`config.mk`:
```
export PLATFORM = asap7
export DESIGN_NAME = accum_job_scheduler
export DESIGN_NICKNAME = d
export VERILOG_FILES = /design/src/rtl/accum_job_scheduler.sv
export SDC_FILE = /design/constraint.sdc
export NUM_CORES = 1
export LEC_CHECK = 0
export BUFFER_PORTS_ARGS = -buffer_cell BUFx2_ASAP7_75t_R
export CORE_MARGIN = 2
export CORE_UTILIZATION = 50
export CORNER = BC
export CTS_BUF_LIST = BUFx8_ASAP7_75t_R BUFx16f_ASAP7_75t_R
export CTS_CLUSTER_SIZE = 20
export DETAILED_ROUTE_END_ITERATION = 16
export GPL_ROUTABILITY_DRIVEN = 0
export GPL_TIMING_DRIVEN = 0
export PLACE_DENSITY = 0.76
export SYNTH_ARGS = -nofsm -noshare
export SYNTH_HDL_FRONTEND = slang
export SYNTH_SLANG_ARGS = --single-unit
```
`constraint.sdc`:
```
# times in ps, capacitances in fF
create_clock -name clock -period 347 [get_ports clock]
set_input_delay 17.35 -clock clock [delete_from_list [all_inputs] [get_ports clock]]
set_output_delay 17.35 -clock clock [all_outputs]
set_load 5 [all_outputs]
```
`src/rtl/accum_job_scheduler.sv`:
```
// Two-requester round-robin scheduler for a shared adder/register accumulator.
// Each accepted job computes opA * cnt (mod 2^W) by repeated addition and
// reports completion with a one-cycle done pulse tagged with the requester id.

// Ripple-free behavioural W-bit adder with carry in/out.
module Adder #(
   parameter int unsigned W = 8
) (
   input  logic [W-1:0] A,
   input  logic [W-1:0] B,
   input  logic         Cin,
   output logic [W-1:0] S,
   output logic         Cout
);

   localparam int unsigned SW = W + 1;

   // Full-width sum; the top bit is the carry out.
   assign {Cout, S} = SW'(A) + SW'(B) + SW'(Cin);

endmodule

// W-bit register with load enable and synchronous clear.
module Register #(
   parameter int unsigned W = 8
) (
   input  logic         clk,
   input  logic         rst,
   input  logic         en,
   input  logic         clear,
   input  logic [W-1:0] d,
   output logic [W-1:0] q
);

   // Clear takes precedence over load whenever the register is enabled.
   always_ff @(posedge clk) begin
      if (rst) begin
         q <= '0;
      end else if (en) begin
         q <= clear ? '0 : d;
      end
   end

endmodule

module accum_job_scheduler #(
   parameter int unsigned W  = 8,
   parameter int unsigned CW = 4
) (
   input  logic          clock,
   input  logic          reset,
   input  logic [1:0]    req,
   input  logic [W-1:0]  opA0,
   input  logic [CW-1:0] cnt0,
   input  logic [W-1:0]  opA1,
   input  logic [CW-1:0] cnt1,
   output logic [1:0]    grant,
   output logic          busy,
   output logic          done,
   output logic          doneId,
   output logic [W-1:0]  result
);

   typedef enum logic [1:0] {
      IDLE = 2'd0,
      ADD  = 2'd1,
      DONE = 2'd2
   } state_t;

   state_t        state;
   logic          ptr;
   logic [W-1:0]  opa_q;
   logic [CW-1:0] rem_q;
   logic          id_q;

   logic          winner;
   logic          accept;
   logic [W-1:0]  sel_opa;
   logic [CW-1:0] sel_cnt;

   logic [W-1:0]  acc;
   logic [W-1:0]  sum;
   logic          add_cout;
   logic          acc_en;
   logic          acc_clear;
   logic          unused_cout;

   // Round-robin pick: the pointer's requester wins if asking, else the other.
   always_comb begin
      winner = ptr;
      if (!req[ptr]) begin
         winner = ~ptr;
      end
   end

   // Grant only in IDLE and never while reset is being applied.
   always_comb begin
      grant = 2'b00;
      if (!reset && (state == IDLE) && (req != 2'b00)) begin
         grant[winner] = 1'b1;
      end
   end

   assign accept  = |grant;
   assign sel_opa = winner ? opA1 : opA0;
   assign sel_cnt = winner ? cnt1 : cnt0;

   // Accumulator control: zero on accept (and on reset), add every ADD cycle.
   assign acc_en    = accept | (state == ADD) | reset;
   assign acc_clear = accept | reset;

   Adder #(.W(W)) u_adder (
      .A    (acc),
      .B    (opa_q),
      .Cin  (1'b0),
      .S    (sum),
      .Cout (add_cout)
   );

   Register #(.W(W)) u_acc (
      .clk   (clock),
      .rst   (1'b0),
      .en    (acc_en),
      .clear (acc_clear),
      .d     (sum),
      .q     (acc)
   );

   // Carry is dropped: the accumulator wraps modulo 2^W.
   assign unused_cout = add_cout;

   assign result = acc;

   // Job sequencer: latch winner's job, count down the adds, pulse done once.
   always_ff @(posedge clock) begin
      if (reset) begin
         state  <= IDLE;
         ptr    <= 1'b0;
         busy   <= 1'b0;
         done   <= 1'b0;
         doneId <= 1'b0;
         opa_q  <= '0;
         rem_q  <= '0;
         id_q   <= 1'b0;
      end else begin
         done <= 1'b0;
         case (state)
            IDLE: begin
               if (accept) begin
                  opa_q <= sel_opa;
                  rem_q <= sel_cnt;
                  id_q  <= winner;
                  ptr   <= ~winner;
                  busy  <= 1'b1;
                  if (sel_cnt != '0) begin
                     state <= ADD;
                  end else begin
                     state  <= DONE;
                     done   <= 1'b1;
                     doneId <= winner;
                  end
               end
            end
            ADD: begin
               rem_q <= rem_q - CW'(1);
               if (rem_q == CW'(1)) begin
                  state  <= DONE;
                  done   <= 1'b1;
                  doneId <= id_q;
               end
            end
            DONE: begin
               state <= IDLE;
               busy  <= 1'b0;
            end
            default: begin
               state <= IDLE;
               busy  <= 1'b0;
            end
         endcase
      end
   end

endmodule
```
Yosys cells after proc, flatten, opt, wreduce, memory -nomap -nowiden
Index checks and enable logic that the tools add are counted.
- $add $sub $neg: 2
- $lt $le $gt $ge: 3
- equal/unequal tests: 5
- muxes and demuxes: 24
- bitwise logic cells: 6
- reduce and logical (&&, ||, !) cells: 14
- operators by type and width (kind ; number):
    $mux W1 ; 11
    $add A8 B8 Y8 ; 1
    $mux W2 ; 4
    $mux W4 ; 2
    $mux W8 ; 1
    $pmux W4 S2 ; 1
    $reduce_and A2 Y1 ; 4
    $pmux W1 S2 ; 3
    $eq A4 B1 Y1 const B ; 1
    $lt A1 B2 Y1 const B ; 2
    $ne A2 B2 Y1 const B ; 2
    $pmux W2 S2 ; 1
    $reduce_and A4 Y1 ; 1
    $reduce_bool A2 Y1 ; 2
    $reduce_bool A4 Y1 ; 1
    $sub A4 B1 Y4 const B ; 1
    $logic_and A1 B1 Y1 ; 3
    $not A1 Y1 ; 3
    $or A1 B1 Y1 ; 3
    $eq A2 B1 Y1 const B ; 1
    $logic_not A2 Y1 ; 1
    $ne A2 B1 Y1 const B ; 1
    $reduce_or A2 Y1 ; 1
    $demux W1 S1 ; 1
    2 further kinds ; 2
- flip-flop bits (word level): 27
- word-level logic and storage cells: 63

Depth between registers and ports, before layout
Gate-level depths: netlist of the first run.
- depth after elaboration: 11
- depth in mapped cells: 9
- depth with buffers taken out: 9

Modules after synthesis
From an unflattened synthesis of the first run, not the netlist that was laid out.
- cell total of the unflattened synthesis: 229
- area, all modules: 28.110 sq um
- by module, submodules not included (module ; times used ; cells each ; area each (sq um)):
    accum_job_scheduler ; 1 ; 132 ; 15.921
    Register ; 1 ; 51 ; 6.590
    Adder ; 1 ; 46 ; 5.599

Worst setup path before layout of the first run
OpenSTA, ideal clock, no wires.
- kind: reg2reg
- from: reg u_acc.q[1]
- to: reg u_acc.q[6]
- setup time: 13.8 ps
- arrival time: 221.9 ps
- path slack: 111.3 ps
- cell stages (with the launch flop): 10
- path buffers: 0
- period minus slack after synthesis: 235.7 ps
- cell sequence: DFFHQNx1 > INVx1 > FAx1 > MAJx2 > MAJx2 > MAJx2 > OAI21x1 > XNOR2x2 > OA21x2 > OAI21x1
- cells in the longest elaborated chain, start to end: 1
- ends and longest elaborated chain (element ; line ; RTL):
    from (decl) ; 32 ; output logic [W-1:0] q
    from (signal assigned) ; 40 ; q <= clear ? '0 : d;
    $add A8 B8 Y8 ; 19 ; assign {Cout, S} = SW'(A) + SW'(B) + SW'(Cin);
Every way passes these cells.
A chain may end at the register's enable or synchronous reset.

Worst setup path in the final report of the first run
- from: reg opa_q[0]
- to: reg u_acc.q[6]
- cells in the longest elaborated chain, start to end: 1
- ends and longest elaborated chain (element ; line ; RTL):
    from (decl) ; 72 ; logic [W-1:0] opa_q;
    from (signal assigned) ; 150 ; opa_q <= sel_opa;
    $add A8 B8 Y8 ; 19 ;
Every way passes these cells.

==> run_summary.xml, run 1 <==
<?xml version="1.0" encoding="UTF-8"?>
<metrics>
  <group name="power_and_ir_drop">
    <metric name="cellPowerDensity" unit="nW/µm²">20930</metric>
    <metric name="power.ir.vdd_worst" unit="µV">4850</metric>
    <metric name="share_clk_of_total_power" unit="">0.123</metric>
    <metric name="switching_power" unit="µW">244.6</metric>
    <metric name="report.power.total" unit="µW">619.0</metric>
    <metric name="power.combinational.fraction" unit="">0.523</metric>
    <metric name="power.share.switching" unit="">0.3952</metric>
    <metric name="power.leakage" unit="µW">0.01898</metric>
    <metric name="sequentialPowerShare" unit="">0.354</metric>
    <metric name="internal_power" unit="µW">374.4</metric>
  </group>
  <group name="final_layout">
    <metric name="design.final.nets" unit="">275</metric>
    <metric name="area_growth" unit="%">20.43</metric>
    <metric name="stdcell_area" unit="µm²">29.57</metric>
    <metric name="fraction_of_final_layout_cells_with_drive_strength_greater_than_1" unit="">0.4122</metric>
    <metric name="num_antenna_cells" unit="">0</metric>
    <metric name="finish.utilization" unit="">0.6338</metric>
    <metric name="final.fill_count" unit="">282</metric>
  </group>
  <group name="grt">
    <metric name="first_global_vias" unit="">1677</metric>
    <metric name="grt-ovfl-total" unit="">0</metric>
    <metric name="track_usage" unit="">0.04778</metric>
    <metric name="grt_max_degree" unit="">15</metric>
    <metric name="first_pass_grt_wire_length" unit="µm">779</metric>
  </group>
  <group name="drt">
    <metric name="m3_wirelength" unit="µm">198</metric>
    <metric name="route.m4.wl" unit="µm">54</metric>
    <metric name="dr_total_vias" unit="">1841</metric>
    <metric name="remaining_drc_errors" unit="">0</metric>
    <metric name="drt-m2-wl" unit="µm">209</metric>
    <metric name="antenna_violating_nets_post_route" unit="">0</metric>
    <metric name="dr.first_iter.drc_count" unit="">62</metric>
    <metric name="firstDrtPassIters" unit="">2</metric>
    <metric name="wirelength" unit="µm">476</metric>
    <metric name="via_per_inst" unit="">6.241</metric>
    <metric name="wl_per_cell" unit="µm">1.614</metric>
  </group>
  <group name="sta">
    <metric name="clock-skew-final" unit="ps">2.233</metric>
    <metric name="final_period_minus_worst_setup_slack" unit="ps">231.8</metric>
    <metric name="max_freq" unit="MHz">4314</metric>
    <metric name="rsz_0062_raised_after_global_routing" unit="">false</metric>
    <metric name="final_setup_violation_count" unit="">0</metric>
    <metric name="timing.final.crit_share" unit="">0.6681</metric>
    <metric name="layout_setup_ws" unit="ps">115.2</metric>
    <metric name="finalHoldViolations" unit="">0</metric>
    <metric name="timing.setup.tns" unit="ps">0</metric>
    <metric name="final_number_of_max_transition_violations" unit="">0</metric>
    <metric name="slew-limit-headroom" unit="">0.8244</metric>
    <metric name="transition_time_at_the_pin_with_the_least_slew_margin" unit="ps">56.19</metric>
  </group>
  <group name="cts">
    <metric name="clockRootBuffer" unit="">BUFx8_ASAP7_75t_R</metric>
    <metric name="cts.sink_count" unit="">27</metric>
    <metric name="cts-htree-levels" unit="">1</metric>
    <metric name="tritoncts.num_buffers" unit="">3</metric>
    <metric name="clock_tree_from_tritoncts" unit="">done</metric>
    <metric name="cts_repair_resize_count" unit="">0</metric>
    <metric name="cts_setup_buffers" unit="">0</metric>
    <metric name="clock_path_buffers" unit="">2</metric>
    <metric name="clk_pin_slew" unit="ps">14</metric>
    <metric name="insertion_delay" unit="ps">36</metric>
  </group>
  <group name="logic_synthesis">
    <metric name="mappedNetlistNets" unit="">229</metric>
    <metric name="synthMostInstantiatedCell" unit="">DFFHQNx1_ASAP7_75t_R</metric>
    <metric name="synth_common_cells" unit="">DFFHQNx1_ASAP7_75t_R (27), AO21x1_ASAP7_75t_R (23), AND3x1_ASAP7_75t_R (22)</metric>
    <metric name="avgSynthCellArea" unit="µm²">0.1228</metric>
    <metric name="postSynthCellCount" unit="">200</metric>
    <metric name="synth.area.top_cells" unit="">DFFHQNx1_ASAP7_75t_R (32%), AO21x1_ASAP7_75t_R (8.2%), AND3x1_ASAP7_75t_R (7.8%), NAND2x1_ASAP7_75t_R (6.1%), OA211x2_ASAP7_75t_R (4.8%)</metric>
    <metric name="synth-async-reset-ratio" unit="">0</metric>
    <metric name="synthDominantCellAreaShare" unit="">0.3207</metric>
    <metric name="synth_seq_area_share" unit="">0.3207</metric>
    <metric name="dominantRegCellSynth" unit="">DFFHQNx1_ASAP7_75t_R</metric>
    <metric name="ys_ff_latch" unit="">27</metric>
    <metric name="yosys_warnings" unit="">1</metric>
    <metric name="yosysTopAreaCell" unit="">DFFHQNx1_ASAP7_75t_R</metric>
    <metric name="post_synth_num_cell_types" unit="">31</metric>
    <metric name="synthesis.area" unit="µm²">24.55</metric>
  </group>
  <group name="run">
    <metric name="cap_violations" unit="">0</metric>
  </group>
  <group name="setup_path">
    <metric name="critical_path_peak_fanout" unit="">5</metric>
    <metric name="arrival" unit="ps">257</metric>
    <metric name="criticalPathCategory" unit="">reg2reg</metric>
    <metric name="worstPathRequired" unit="ps">372</metric>
    <metric name="cp-end-kind" unit="">flop</metric>
    <metric name="worstSetupStartpointType" unit="">flop</metric>
  </group>
  <group name="outcome">
    <metric name="outcome" unit="">finished clean</metric>
  </group>
  <group name="floorplanning">
    <metric name="die_height" unit="µm">11.01</metric>
    <metric name="core_area" unit="µm²">46.66</metric>
    <metric name="floorplan.initialDensity" unit="">0.5263</metric>
    <metric name="die-width" unit="µm">11.01</metric>
    <metric name="boundaryPins" unit="">41</metric>
    <metric name="die_area" unit="µm²">121.2</metric>
    <metric name="std_cell_rows" unit="">25</metric>
  </group>
  <group name="placed_design">
    <metric name="placement.io_buffers" unit="">40</metric>
    <metric name="place_worst_setup_slack" unit="ps">116.5</metric>
    <metric name="placedInstanceArea" unit="µm²">28.93</metric>
    <metric name="post-dp-hpwl" unit="µm">396.6</metric>
  </group>
  <group name="worst_hold_path">
    <metric name="min-delay-path-class" unit="">in2reg</metric>
  </group>
</metrics>
## registers in the layout, indices dropped and copies added, names as in the netlist
signal	count
state	2
id_q	1
opa_q	8
ptr	1
busy	1
u_acc.q	8
rem_q	4
done	1
doneId	1
## worst max-delay path, cell delays in order, from the launching register on
cell and delay [ps]:
DFFHQNx1_ASAP7_75t_R 52, NOR2x1_ASAP7_75t_R 15, FAx1_ASAP7_75t_R 22, MAJx2_ASAP7_75t_R 25, MAJx2_ASAP7_75t_R 22, MAJx2_ASAP7_75t_R 21
OAI21x1_ASAP7_75t_R 10, XNOR2x2_ASAP7_75t_R 27, OA21x2_ASAP7_75t_R 18, OAI21x1_ASAP7_75t_R 8
## path summary, 6_finish.rpt
kind                                            endpoint                startpoint  cells after the start  slack, ps
worst max register to register  u_acc.q[6]$_SDFFCE_PP0P_     opa_q[0]$_SDFFE_PP0P_                      9        115
worst max-delay path            u_acc.q[6]$_SDFFCE_PP0P_     opa_q[0]$_SDFFE_PP0P_                      9        115
worst min-delay path               rem_q[2]$_SDFFE_PP0P_                     reset                      3          4
worst min register to register  u_acc.q[7]$_SDFFCE_PP0P_  u_acc.q[7]$_SDFFCE_PP0P_                      1         39
## kinds of logic (layout without fill, tap and decap cells)
family                   Yosys count  count (layout)  synth area share
buffers and inverters             29              74           0.06591
AND/OR/NAND/NOR                   73              73            0.2773
AO/OA/AOI/OAI                     56              56            0.2435
flip-flops                        27              27            0.3207
XOR/XNOR                           8               8           0.05226
adder cells (fa/ha/maj)            7               7           0.04038
## power groups by stage
stage | registers [µW] | logic (µW) | clock network, µW
after global placement | 222 | 323 | 0
after detailed placement | 223 | 325 | 0
after CTS | 219 | 326 | 77.2
after global routing | 222 | 340 | 80.3
final | 219 | 324 | 76.0
after floorplan | 218 | 283 | 0
## cell usage in the layout, fill, tap and decap left out, types with 3 or more instances in the layout
cell                  count
BUFx2_ASAP7_75t_R        47
DFFHQNx1_ASAP7_75t_R     27
AO21x1_ASAP7_75t_R       23
AND3x1_ASAP7_75t_R       22
INVx1_ASAP7_75t_R        20
NAND2x1_ASAP7_75t_R      17
OAI21x1_ASAP7_75t_R      10
OA211x2_ASAP7_75t_R      10
AND2x2_ASAP7_75t_R        7
OA21x2_ASAP7_75t_R        7
OR3x1_ASAP7_75t_R         7
NOR2x1_ASAP7_75t_R        6
MAJx2_ASAP7_75t_R         6
XOR2x2_ASAP7_75t_R        6
OR2x2_ASAP7_75t_R         4
AND4x1_ASAP7_75t_R        3
BUFx8_ASAP7_75t_R         3
## through the flow
step	std cells	hold slack, ps
floorplan	200	12.08
global placement	290	31.29
detailed placement	290	31.35
CTS	295	4.170
global route	295	3.489
finish	295	4.211
## repair_timing
action	CTS	global route
endpoints found under the setup margin	0	0
hold endpoints to repair	2	0
hold buffers	1	0
## layer usage
layer,part of all wire,global-route usage,vias to the layer above
M1,-,-,779
M2,0.44,0.1092,949
M3,0.42,0.08544,95
M4,0.11,0.02592,18
M5,0.027,0.01248,0
M6,0,0,0
M7,0,0,-
## final cells by class
type | count | area [µm²] | area share
multi-input combinational | 144 | 15.06 | 0.5094
sequential | 27 | 7.873 | 0.2663
timing repair buffer | 41 | 2.989 | 0.1011
tap | 50 | 1.458 | 0.04931
inverter | 21 | 0.9477 | 0.03205
buffer | 8 | 0.6707 | 0.02268
clock buffer | 3 | 0.5249 | 0.01775
clock inverter | 1 | 0.04374 | 0.001479
Note: power is estimated with default switching activity, not from simulation.
==> inputs of run 2 (changes only) <==
Clock period 347 ps to 224 ps, I/O delays scaled along.
==> run 2 against run 1 <==
  * The run now ends with hold timing unresolved
  * Hold slack got worse by 4.2 ps
  * Maximum frequency rose by 5.2%
  * Final cell count rose by 1.4%
  * Clock skew rose by 0.20 ps
  * Critical path type unchanged
  * Largest cell class unchanged
==> run_summary.xml, run 2 (synthesis gave the netlist of run 1 again) <==
<?xml version="1.0" encoding="UTF-8"?>
<metrics>
  <group name="setup_path">
    <metric name="worstPathRequired" unit="ps">251</metric>
    <metric name="worstSetupStartpointType" unit="">flop</metric>
    <metric name="criticalPathCategory" unit="">reg2reg</metric>
    <metric name="cp-end-kind" unit="">flop</metric>
    <metric name="critical_path_peak_fanout" unit="">2</metric>
    <metric name="ff2ff_setup_slack" unit="ps">4</metric>
    <metric name="arrival" unit="ps">247</metric>
  </group>
  <group name="sta">
    <metric name="clock-skew-final" unit="ps">2.429</metric>
    <metric name="final_setup_violation_count" unit="">0</metric>
    <metric name="worst_hold_slack" unit="ps">-0.01748</metric>
    <metric name="transition_time_at_the_pin_with_the_least_slew_margin" unit="ps">56.74</metric>
    <metric name="max_freq" unit="MHz">4538</metric>
    <metric name="rsz_0062_raised_after_global_routing" unit="">true</metric>
    <metric name="final_number_of_max_transition_violations" unit="">0</metric>
    <metric name="slew-limit-headroom" unit="">0.8227</metric>
    <metric name="final_period_minus_worst_setup_slack" unit="ps">220.4</metric>
    <metric name="finalHoldViolations" unit="">1</metric>
    <metric name="layout_setup_ws" unit="ps">3.647</metric>
    <metric name="timing.final.crit_share" unit="">0.9837</metric>
  </group>
  <group name="grt">
    <metric name="grt-ovfl-total" unit="">0</metric>
    <metric name="first_pass_grt_wire_length" unit="µm">807</metric>
    <metric name="grt_max_degree" unit="">16</metric>
    <metric name="first_global_vias" unit="">1727</metric>
    <metric name="track_usage" unit="">0.04903</metric>
  </group>
  <group name="cts">
    <metric name="tritoncts.num_buffers" unit="">3</metric>
    <metric name="clock_tree_from_tritoncts" unit="">done</metric>
    <metric name="clk_pin_slew" unit="ps">15</metric>
    <metric name="cts.sink_count" unit="">27</metric>
    <metric name="cts-htree-levels" unit="">1</metric>
    <metric name="clockRootBuffer" unit="">BUFx8_ASAP7_75t_R</metric>
    <metric name="clock_path_buffers" unit="">2</metric>
    <metric name="insertion_delay" unit="ps">36</metric>
  </group>
  <group name="placed_design">
    <metric name="placement.io_buffers" unit="">40</metric>
    <metric name="placedInstanceArea" unit="µm²">28.94</metric>
    <metric name="place_worst_setup_slack" unit="ps">-6.918</metric>
    <metric name="post-dp-hpwl" unit="µm">392.6</metric>
  </group>
  <group name="drt">
    <metric name="route.top_layer_used" unit="">M5</metric>
    <metric name="firstDrtPassIters" unit="">2</metric>
    <metric name="remaining_drc_errors" unit="">0</metric>
    <metric name="wirelength" unit="µm">480</metric>
    <metric name="antenna_violating_nets_post_route" unit="">0</metric>
    <metric name="wl_per_cell" unit="µm">1.605</metric>
    <metric name="via_per_inst" unit="">6.274</metric>
    <metric name="route.m4.wl" unit="µm">61</metric>
    <metric name="dr.first_iter.drc_count" unit="">63</metric>
    <metric name="dr_total_vias" unit="">1876</metric>
    <metric name="m3_wirelength" unit="µm">196</metric>
    <metric name="drt-m2-wl" unit="µm">213</metric>
  </group>
  <group name="final_layout">
    <metric name="num_antenna_cells" unit="">0</metric>
    <metric name="reg.largest.list" unit="">opa_q (8), u_acc.q (8), rem_q (4)</metric>
    <metric name="layout_common_cells" unit="">BUFx2_ASAP7_75t_R (47), DFFHQNx1_ASAP7_75t_R (24), AO21x1_ASAP7_75t_R (23)</metric>
    <metric name="design.final.nets" unit="">279</metric>
    <metric name="layout_commonest_cell" unit="">BUFx2_ASAP7_75t_R</metric>
    <metric name="stdcell_area" unit="µm²">29.99</metric>
    <metric name="fraction_of_final_layout_cells_with_drive_strength_greater_than_1" unit="">0.4418</metric>
    <metric name="finish.utilization" unit="">0.6428</metric>
    <metric name="area_growth" unit="%">22.15</metric>
  </group>
  <group name="power_and_ir_drop">
    <metric name="cellPowerDensity" unit="nW/µm²">32270</metric>
    <metric name="power.ir.vdd_worst" unit="µV">6203</metric>
    <metric name="power.combinational.fraction" unit="">0.527</metric>
    <metric name="power.leakage" unit="µW">0.01963</metric>
    <metric name="internal_power" unit="µW">586.1</metric>
    <metric name="switching_power" unit="µW">381.7</metric>
    <metric name="sequentialPowerShare" unit="">0.348</metric>
    <metric name="power.share.switching" unit="">0.3944</metric>
    <metric name="share_clk_of_total_power" unit="">0.124</metric>
  </group>
  <group name="floorplanning">
    <metric name="die_height" unit="µm">11.01</metric>
    <metric name="std_cell_rows" unit="">25</metric>
    <metric name="die-width" unit="µm">11.01</metric>
    <metric name="floorplan.initialDensity" unit="">0.5263</metric>
    <metric name="core_area" unit="µm²">46.66</metric>
    <metric name="die_area" unit="µm²">121.2</metric>
    <metric name="boundaryPins" unit="">41</metric>
  </group>
  <group name="outcome">
    <metric name="outcome" unit="">finished with violations</metric>
    <metric name="violations_in_the_final_reports" unit="">hold timing</metric>
  </group>
  <group name="worst_hold_path">
    <metric name="min-delay-path-class" unit="">in2reg</metric>
  </group>
  <group name="run">
    <metric name="cap_violations" unit="">0</metric>
  </group>
</metrics>
## run 2: cell count changes in the layout (fill, tap and decap cells not counted)
cell	before	now
DFFHQNx1_ASAP7_75t_R	27	24
BUFx3_ASAP7_75t_R	1	5
INVx2_ASAP7_75t_R	2	4
DFFHQNx2_ASAP7_75t_R	0	3
INVx1_ASAP7_75t_R	20	18
## run 2: path summary, 6_finish.rpt
path / cells past startpoint / end / start
worst max-delay path: 9 / u_acc.q[6]$_SDFFCE_PP0P_ / opa_q[0]$_SDFFE_PP0P_
worst min-delay path: 3 / rem_q[3]$_SDFFE_PP0P_ / reset
worst max register to register: 9 / u_acc.q[6]$_SDFFCE_PP0P_ / opa_q[0]$_SDFFE_PP0P_
worst min register to register: 1 / u_acc.q[7]$_SDFFCE_PP0P_ / u_acc.q[7]$_SDFFCE_PP0P_
## run 2: area by class of cell
class                   instances  area, µm²
fillers                       279      16.66
multi-input cells             144      15.06
flip-flops and latches         27      7.917
repair buffers                 45      3.324
well taps                      50      1.458
inverters                      21     0.9623
plain buffers                   8     0.6853
clock buffers                   3     0.5249
clock inverters                 1    0.05832
## run 2: worst max-delay path: stages, from the launching register on
cell and delay, ps:
DFFHQNx2_ASAP7_75t_R 45, NOR2x1_ASAP7_75t_R 13, FAx1_ASAP7_75t_R 20, MAJx2_ASAP7_75t_R 25
MAJx2_ASAP7_75t_R 22, MAJx2_ASAP7_75t_R 21, OAI21x1_ASAP7_75t_R 10, XNOR2x2_ASAP7_75t_R 28
OA21x2_ASAP7_75t_R 18, OAI21x1_ASAP7_75t_R 8
## run 2: what timing repair did
action / CTS / global route
resized for setup: 2 / 2
endpoints found under the hold margin: 2 / 0
hold buffers: 2 / 0
pin swaps: 0 / 1
setup buffers: 2 / 1
cloned: 0 / 0
endpoints found under the setup margin: 1 / 2
## run 2: metrics by stage
stage               TNS (ps)  cells  power (µW)  hold slack [ps]
floorplan             -1.234    200       777.4            5.934
global placement      -6.618    290       844.3            25.04
detailed placement    -6.918    290       848.1            24.84
CTS                        0    298       969.0           0.1005
global route          -2.445    299        1002           0.8184
finish                     0    299       967.9         -0.01748
## run 2: metal layers
metal,vias up,global-route usage
M2,978,0.1129
M3,99,0.08394
M6,0,0
M5,0,0.01282
M1,787,-
M4,12,0.03051
M7,-,0
## run 2: power by group through the flow
stage / Clock, µW / Sequential (µW) / Combinational [µW]
2_1_floorplan: 0 / 339 / 439
3_3_place_gp: 0 / 345 / 499
3_5_place_dp: 0 / 346 / 502
4_1_cts: 121 / 338 / 510
5_1_grt: 126 / 342 / 535
6_report: 120 / 337 / 510
==> inputs of run 3 (changes only) <==
Settings changed: CORE_UTILIZATION 50 to 30, PLACE_DENSITY 0.76 to 0.52.
==> run 3 against run 2 <==
  * The flow now finishes without violations
  * First-iteration DRC count down 19%
  * Hold slack better by 8.5 ps
  * Die area increased by 40%
  * Sequential share of layout area fell by 0.44 points
  * Setup slack improved by 1.4 ps
  * Largest power group unchanged
==> run_summary.xml, run 3 (synthesis gave the netlist of run 1 again) <==
<?xml version="1.0" encoding="UTF-8"?>
<metrics>
  <group name="power_and_ir_drop">
    <metric name="power.ir.vdd_worst" unit="µV">5519</metric>
    <metric name="cellPowerDensity" unit="nW/µm²">31800</metric>
    <metric name="power.leakage" unit="µW">0.01969</metric>
  </group>
  <group name="grt">
    <metric name="grt_max_degree" unit="">15</metric>
    <metric name="track_usage" unit="">0.03818</metric>
    <metric name="first_global_vias" unit="">1691</metric>
    <metric name="first_pass_grt_wire_length" unit="µm">823</metric>
    <metric name="grt-ovfl-total" unit="">0</metric>
  </group>
  <group name="cts">
    <metric name="clockRootBuffer" unit="">BUFx8_ASAP7_75t_R</metric>
    <metric name="cts-htree-levels" unit="">1</metric>
    <metric name="clk_pin_slew" unit="ps">14</metric>
    <metric name="clock_tree_from_tritoncts" unit="">done</metric>
    <metric name="cts.sink_count" unit="">27</metric>
    <metric name="insertion_delay" unit="ps">35</metric>
    <metric name="tritoncts.num_buffers" unit="">3</metric>
    <metric name="clock_path_buffers" unit="">2</metric>
  </group>
  <group name="floorplanning">
    <metric name="boundaryPins" unit="">41</metric>
    <metric name="floorplan.initialDensity" unit="">0.3170</metric>
    <metric name="std_cell_rows" unit="">32</metric>
    <metric name="die_area" unit="µm²">170.2</metric>
    <metric name="die-width" unit="µm">13.05</metric>
    <metric name="core_area" unit="µm²">77.45</metric>
    <metric name="die_height" unit="µm">13.05</metric>
  </group>
  <group name="sta">
    <metric name="final_period_minus_worst_setup_slack" unit="ps">218.9</metric>
    <metric name="max_freq" unit="MHz">4567</metric>
    <metric name="clock-skew-final" unit="ps">1.227</metric>
    <metric name="transition_time_at_the_pin_with_the_least_slew_margin" unit="ps">57.38</metric>
    <metric name="timing.setup.tns" unit="ps">0</metric>
    <metric name="final_setup_violation_count" unit="">0</metric>
    <metric name="rsz_0062_raised_after_global_routing" unit="">true</metric>
    <metric name="slew-limit-headroom" unit="">0.8207</metric>
    <metric name="finalHoldViolations" unit="">0</metric>
    <metric name="final_number_of_max_transition_violations" unit="">0</metric>
    <metric name="timing.final.crit_share" unit="">0.9774</metric>
  </group>
  <group name="setup_path">
    <metric name="critPathMaxStageDelay" unit="ps">41</metric>
    <metric name="rr_endpoint" unit="">u_acc.q[6]$_SDFFCE_PP0P_</metric>
    <metric name="critical-path-top-cell-by-count" unit="">MAJx2_ASAP7_75t_R</metric>
    <metric name="r2r.worst_path.cells" unit="">9</metric>
    <metric name="worstReg2RegStart" unit="">opa_q[1]$_SDFFE_PP0P_</metric>
    <metric name="criticalPathCategory" unit="">reg2reg</metric>
    <metric name="worstSetupStartpointType" unit="">flop</metric>
    <metric name="cell_chain_of_the_critical_path" unit="">INVx1 -&gt; FAx1 -&gt; MAJx2 -&gt; MAJx2 -&gt; MAJx2 -&gt; OAI21x1 -&gt; XNOR2x2 -&gt; OA21x2 -&gt; OAI21x1</metric>
    <metric name="worstPathRequired" unit="ps">250</metric>
    <metric name="crit_slowest_cell" unit="">DFFHQNx1_ASAP7_75t_R</metric>
    <metric name="ff2ff_setup_slack" unit="ps">5</metric>
    <metric name="critical_path_peak_fanout" unit="">3</metric>
    <metric name="arrival" unit="ps">245</metric>
    <metric name="cp-end-kind" unit="">flop</metric>
  </group>
  <group name="drt">
    <metric name="via_per_inst" unit="">5.825</metric>
    <metric name="wirelength" unit="µm">525</metric>
    <metric name="m3_wirelength" unit="µm">212</metric>
    <metric name="drt-m2-wl" unit="µm">241</metric>
    <metric name="route.m4.wl" unit="µm">48</metric>
    <metric name="remaining_drc_errors" unit="">0</metric>
    <metric name="antenna_violating_nets_post_route" unit="">0</metric>
    <metric name="dr.first_iter.drc_count" unit="">51</metric>
    <metric name="wl_per_cell" unit="µm">1.672</metric>
    <metric name="firstDrtPassIters" unit="">3</metric>
    <metric name="dr_total_vias" unit="">1829</metric>
  </group>
  <group name="final_layout">
    <metric name="layout_commonest_cell" unit="">BUFx2_ASAP7_75t_R</metric>
    <metric name="stdcell_area" unit="µm²">30.44</metric>
    <metric name="design.final.nets" unit="">280</metric>
    <metric name="layout_common_cells" unit="">BUFx2_ASAP7_75t_R (48), DFFHQNx1_ASAP7_75t_R (25), AO21x1_ASAP7_75t_R (23)</metric>
    <metric name="reg.largest.list" unit="">opa_q (8), u_acc.q (8), rem_q (4)</metric>
    <metric name="fraction_of_final_layout_cells_with_drive_strength_greater_than_1" unit="">0.4360</metric>
    <metric name="num_antenna_cells" unit="">0</metric>
    <metric name="area_growth" unit="%">23.99</metric>
  </group>
  <group name="worst_hold_path">
    <metric name="min-delay-path-class" unit="">in2reg</metric>
    <metric name="min_from" unit="">opA1[7]</metric>
    <metric name="hold_path_end" unit="">opa_q[7]$_SDFFE_PP0P_</metric>
    <metric name="hold-path-cell-count" unit="">3</metric>
  </group>
  <group name="placed_design">
    <metric name="placedInstanceArea" unit="µm²">29.35</metric>
    <metric name="post-dp-hpwl" unit="µm">431.5</metric>
    <metric name="placement.io_buffers" unit="">40</metric>
  </group>
  <group name="outcome">
    <metric name="outcome" unit="">finished clean</metric>
  </group>
  <group name="run">
    <metric name="cap_violations" unit="">0</metric>
  </group>
</metrics>
## run 3: cell type report
| class | count | area, µm² |
|---|---|---|
| Tap cell | 64 | 1.866 |
| Timing Repair Buffer | 47 | 3.485 |
| Multi-Input combinational cell | 144 | 15.06 |
| Clock buffer | 3 | 0.5249 |
| Inverter | 21 | 0.9623 |
| Fill cell | 401 | 47.01 |
| Sequential cell | 27 | 7.902 |
| Buffer | 7 | 0.5978 |
| Clock inverter | 1 | 0.04374 |
## run 3: power breakdown
group	leakage [µW]	internal (µW)	switching, µW
registers	0.00447	280	57.2
logic	0.0148	242	267
clock network	0.000473	62.2	58.5
total	0.0197	585	383
## run 3: stage by stage
stage               utilization  power (µW)  hold slack [ps]  worst slack, ps  cells
floorplan                     -       777.4            5.934           -1.234    200
global placement         0.3790       851.6            25.30           -6.864    304
detailed placement       0.3790       852.2            25.54           -7.536    304
CTS                      0.3918       974.9            7.851           0.5078    313
global route             0.3931        1006            8.107           -1.683    314
finish                   0.3931       968.1            8.500            5.057    314
## run 3: worst max path at each step
stage                                          end  slack, ps                startpoint
after global placement    u_acc.q[6]$_SDFFCE_PP0P_         -7     opa_q[0]$_SDFFE_PP0P_
final                     u_acc.q[6]$_SDFFCE_PP0P_          5     opa_q[1]$_SDFFE_PP0P_
after detailed placement  u_acc.q[6]$_SDFFCE_PP0P_         -8  u_acc.q[0]$_SDFFCE_PP0P_
after floorplan           u_acc.q[6]$_SDFFCE_PP0P_         -1  u_acc.q[1]$_SDFFCE_PP0P_
after global routing      u_acc.q[6]$_SDFFCE_PP0P_         -2  u_acc.q[1]$_SDFFCE_PP0P_
after CTS                 u_acc.q[6]$_SDFFCE_PP0P_        0.5  u_acc.q[1]$_SDFFCE_PP0P_
## run 3: repair_timing
item	4_1_cts	5_1_grt
hold endpoints to repair	2	0
pin swaps	0	1
gates resized for setup	2	0
setup endpoints to repair	1	2
hold buffers	3	0
setup buffers	2	2
## run 3: critical path: cells and delay by family (launching register included)
family | cells | cell delay (ps)
buffers and inverters | 1 | 17
AOI/OAI and AO/OA | 3 | 36
xor gates and xnor gates | 1 | 27
DFF | 1 | 41
adders and majority gates | 4 | 88
## run 3: metal layers
metal,track usage,part of all wire,vias to the layer above
M4,0.01942,0.091,18
M2,0.08910,0.46,953
M7,0,0,-
M3,0.06492,0.40,69
M5,0.01455,0.044,0
M6,0,0,0
M1,-,-,789
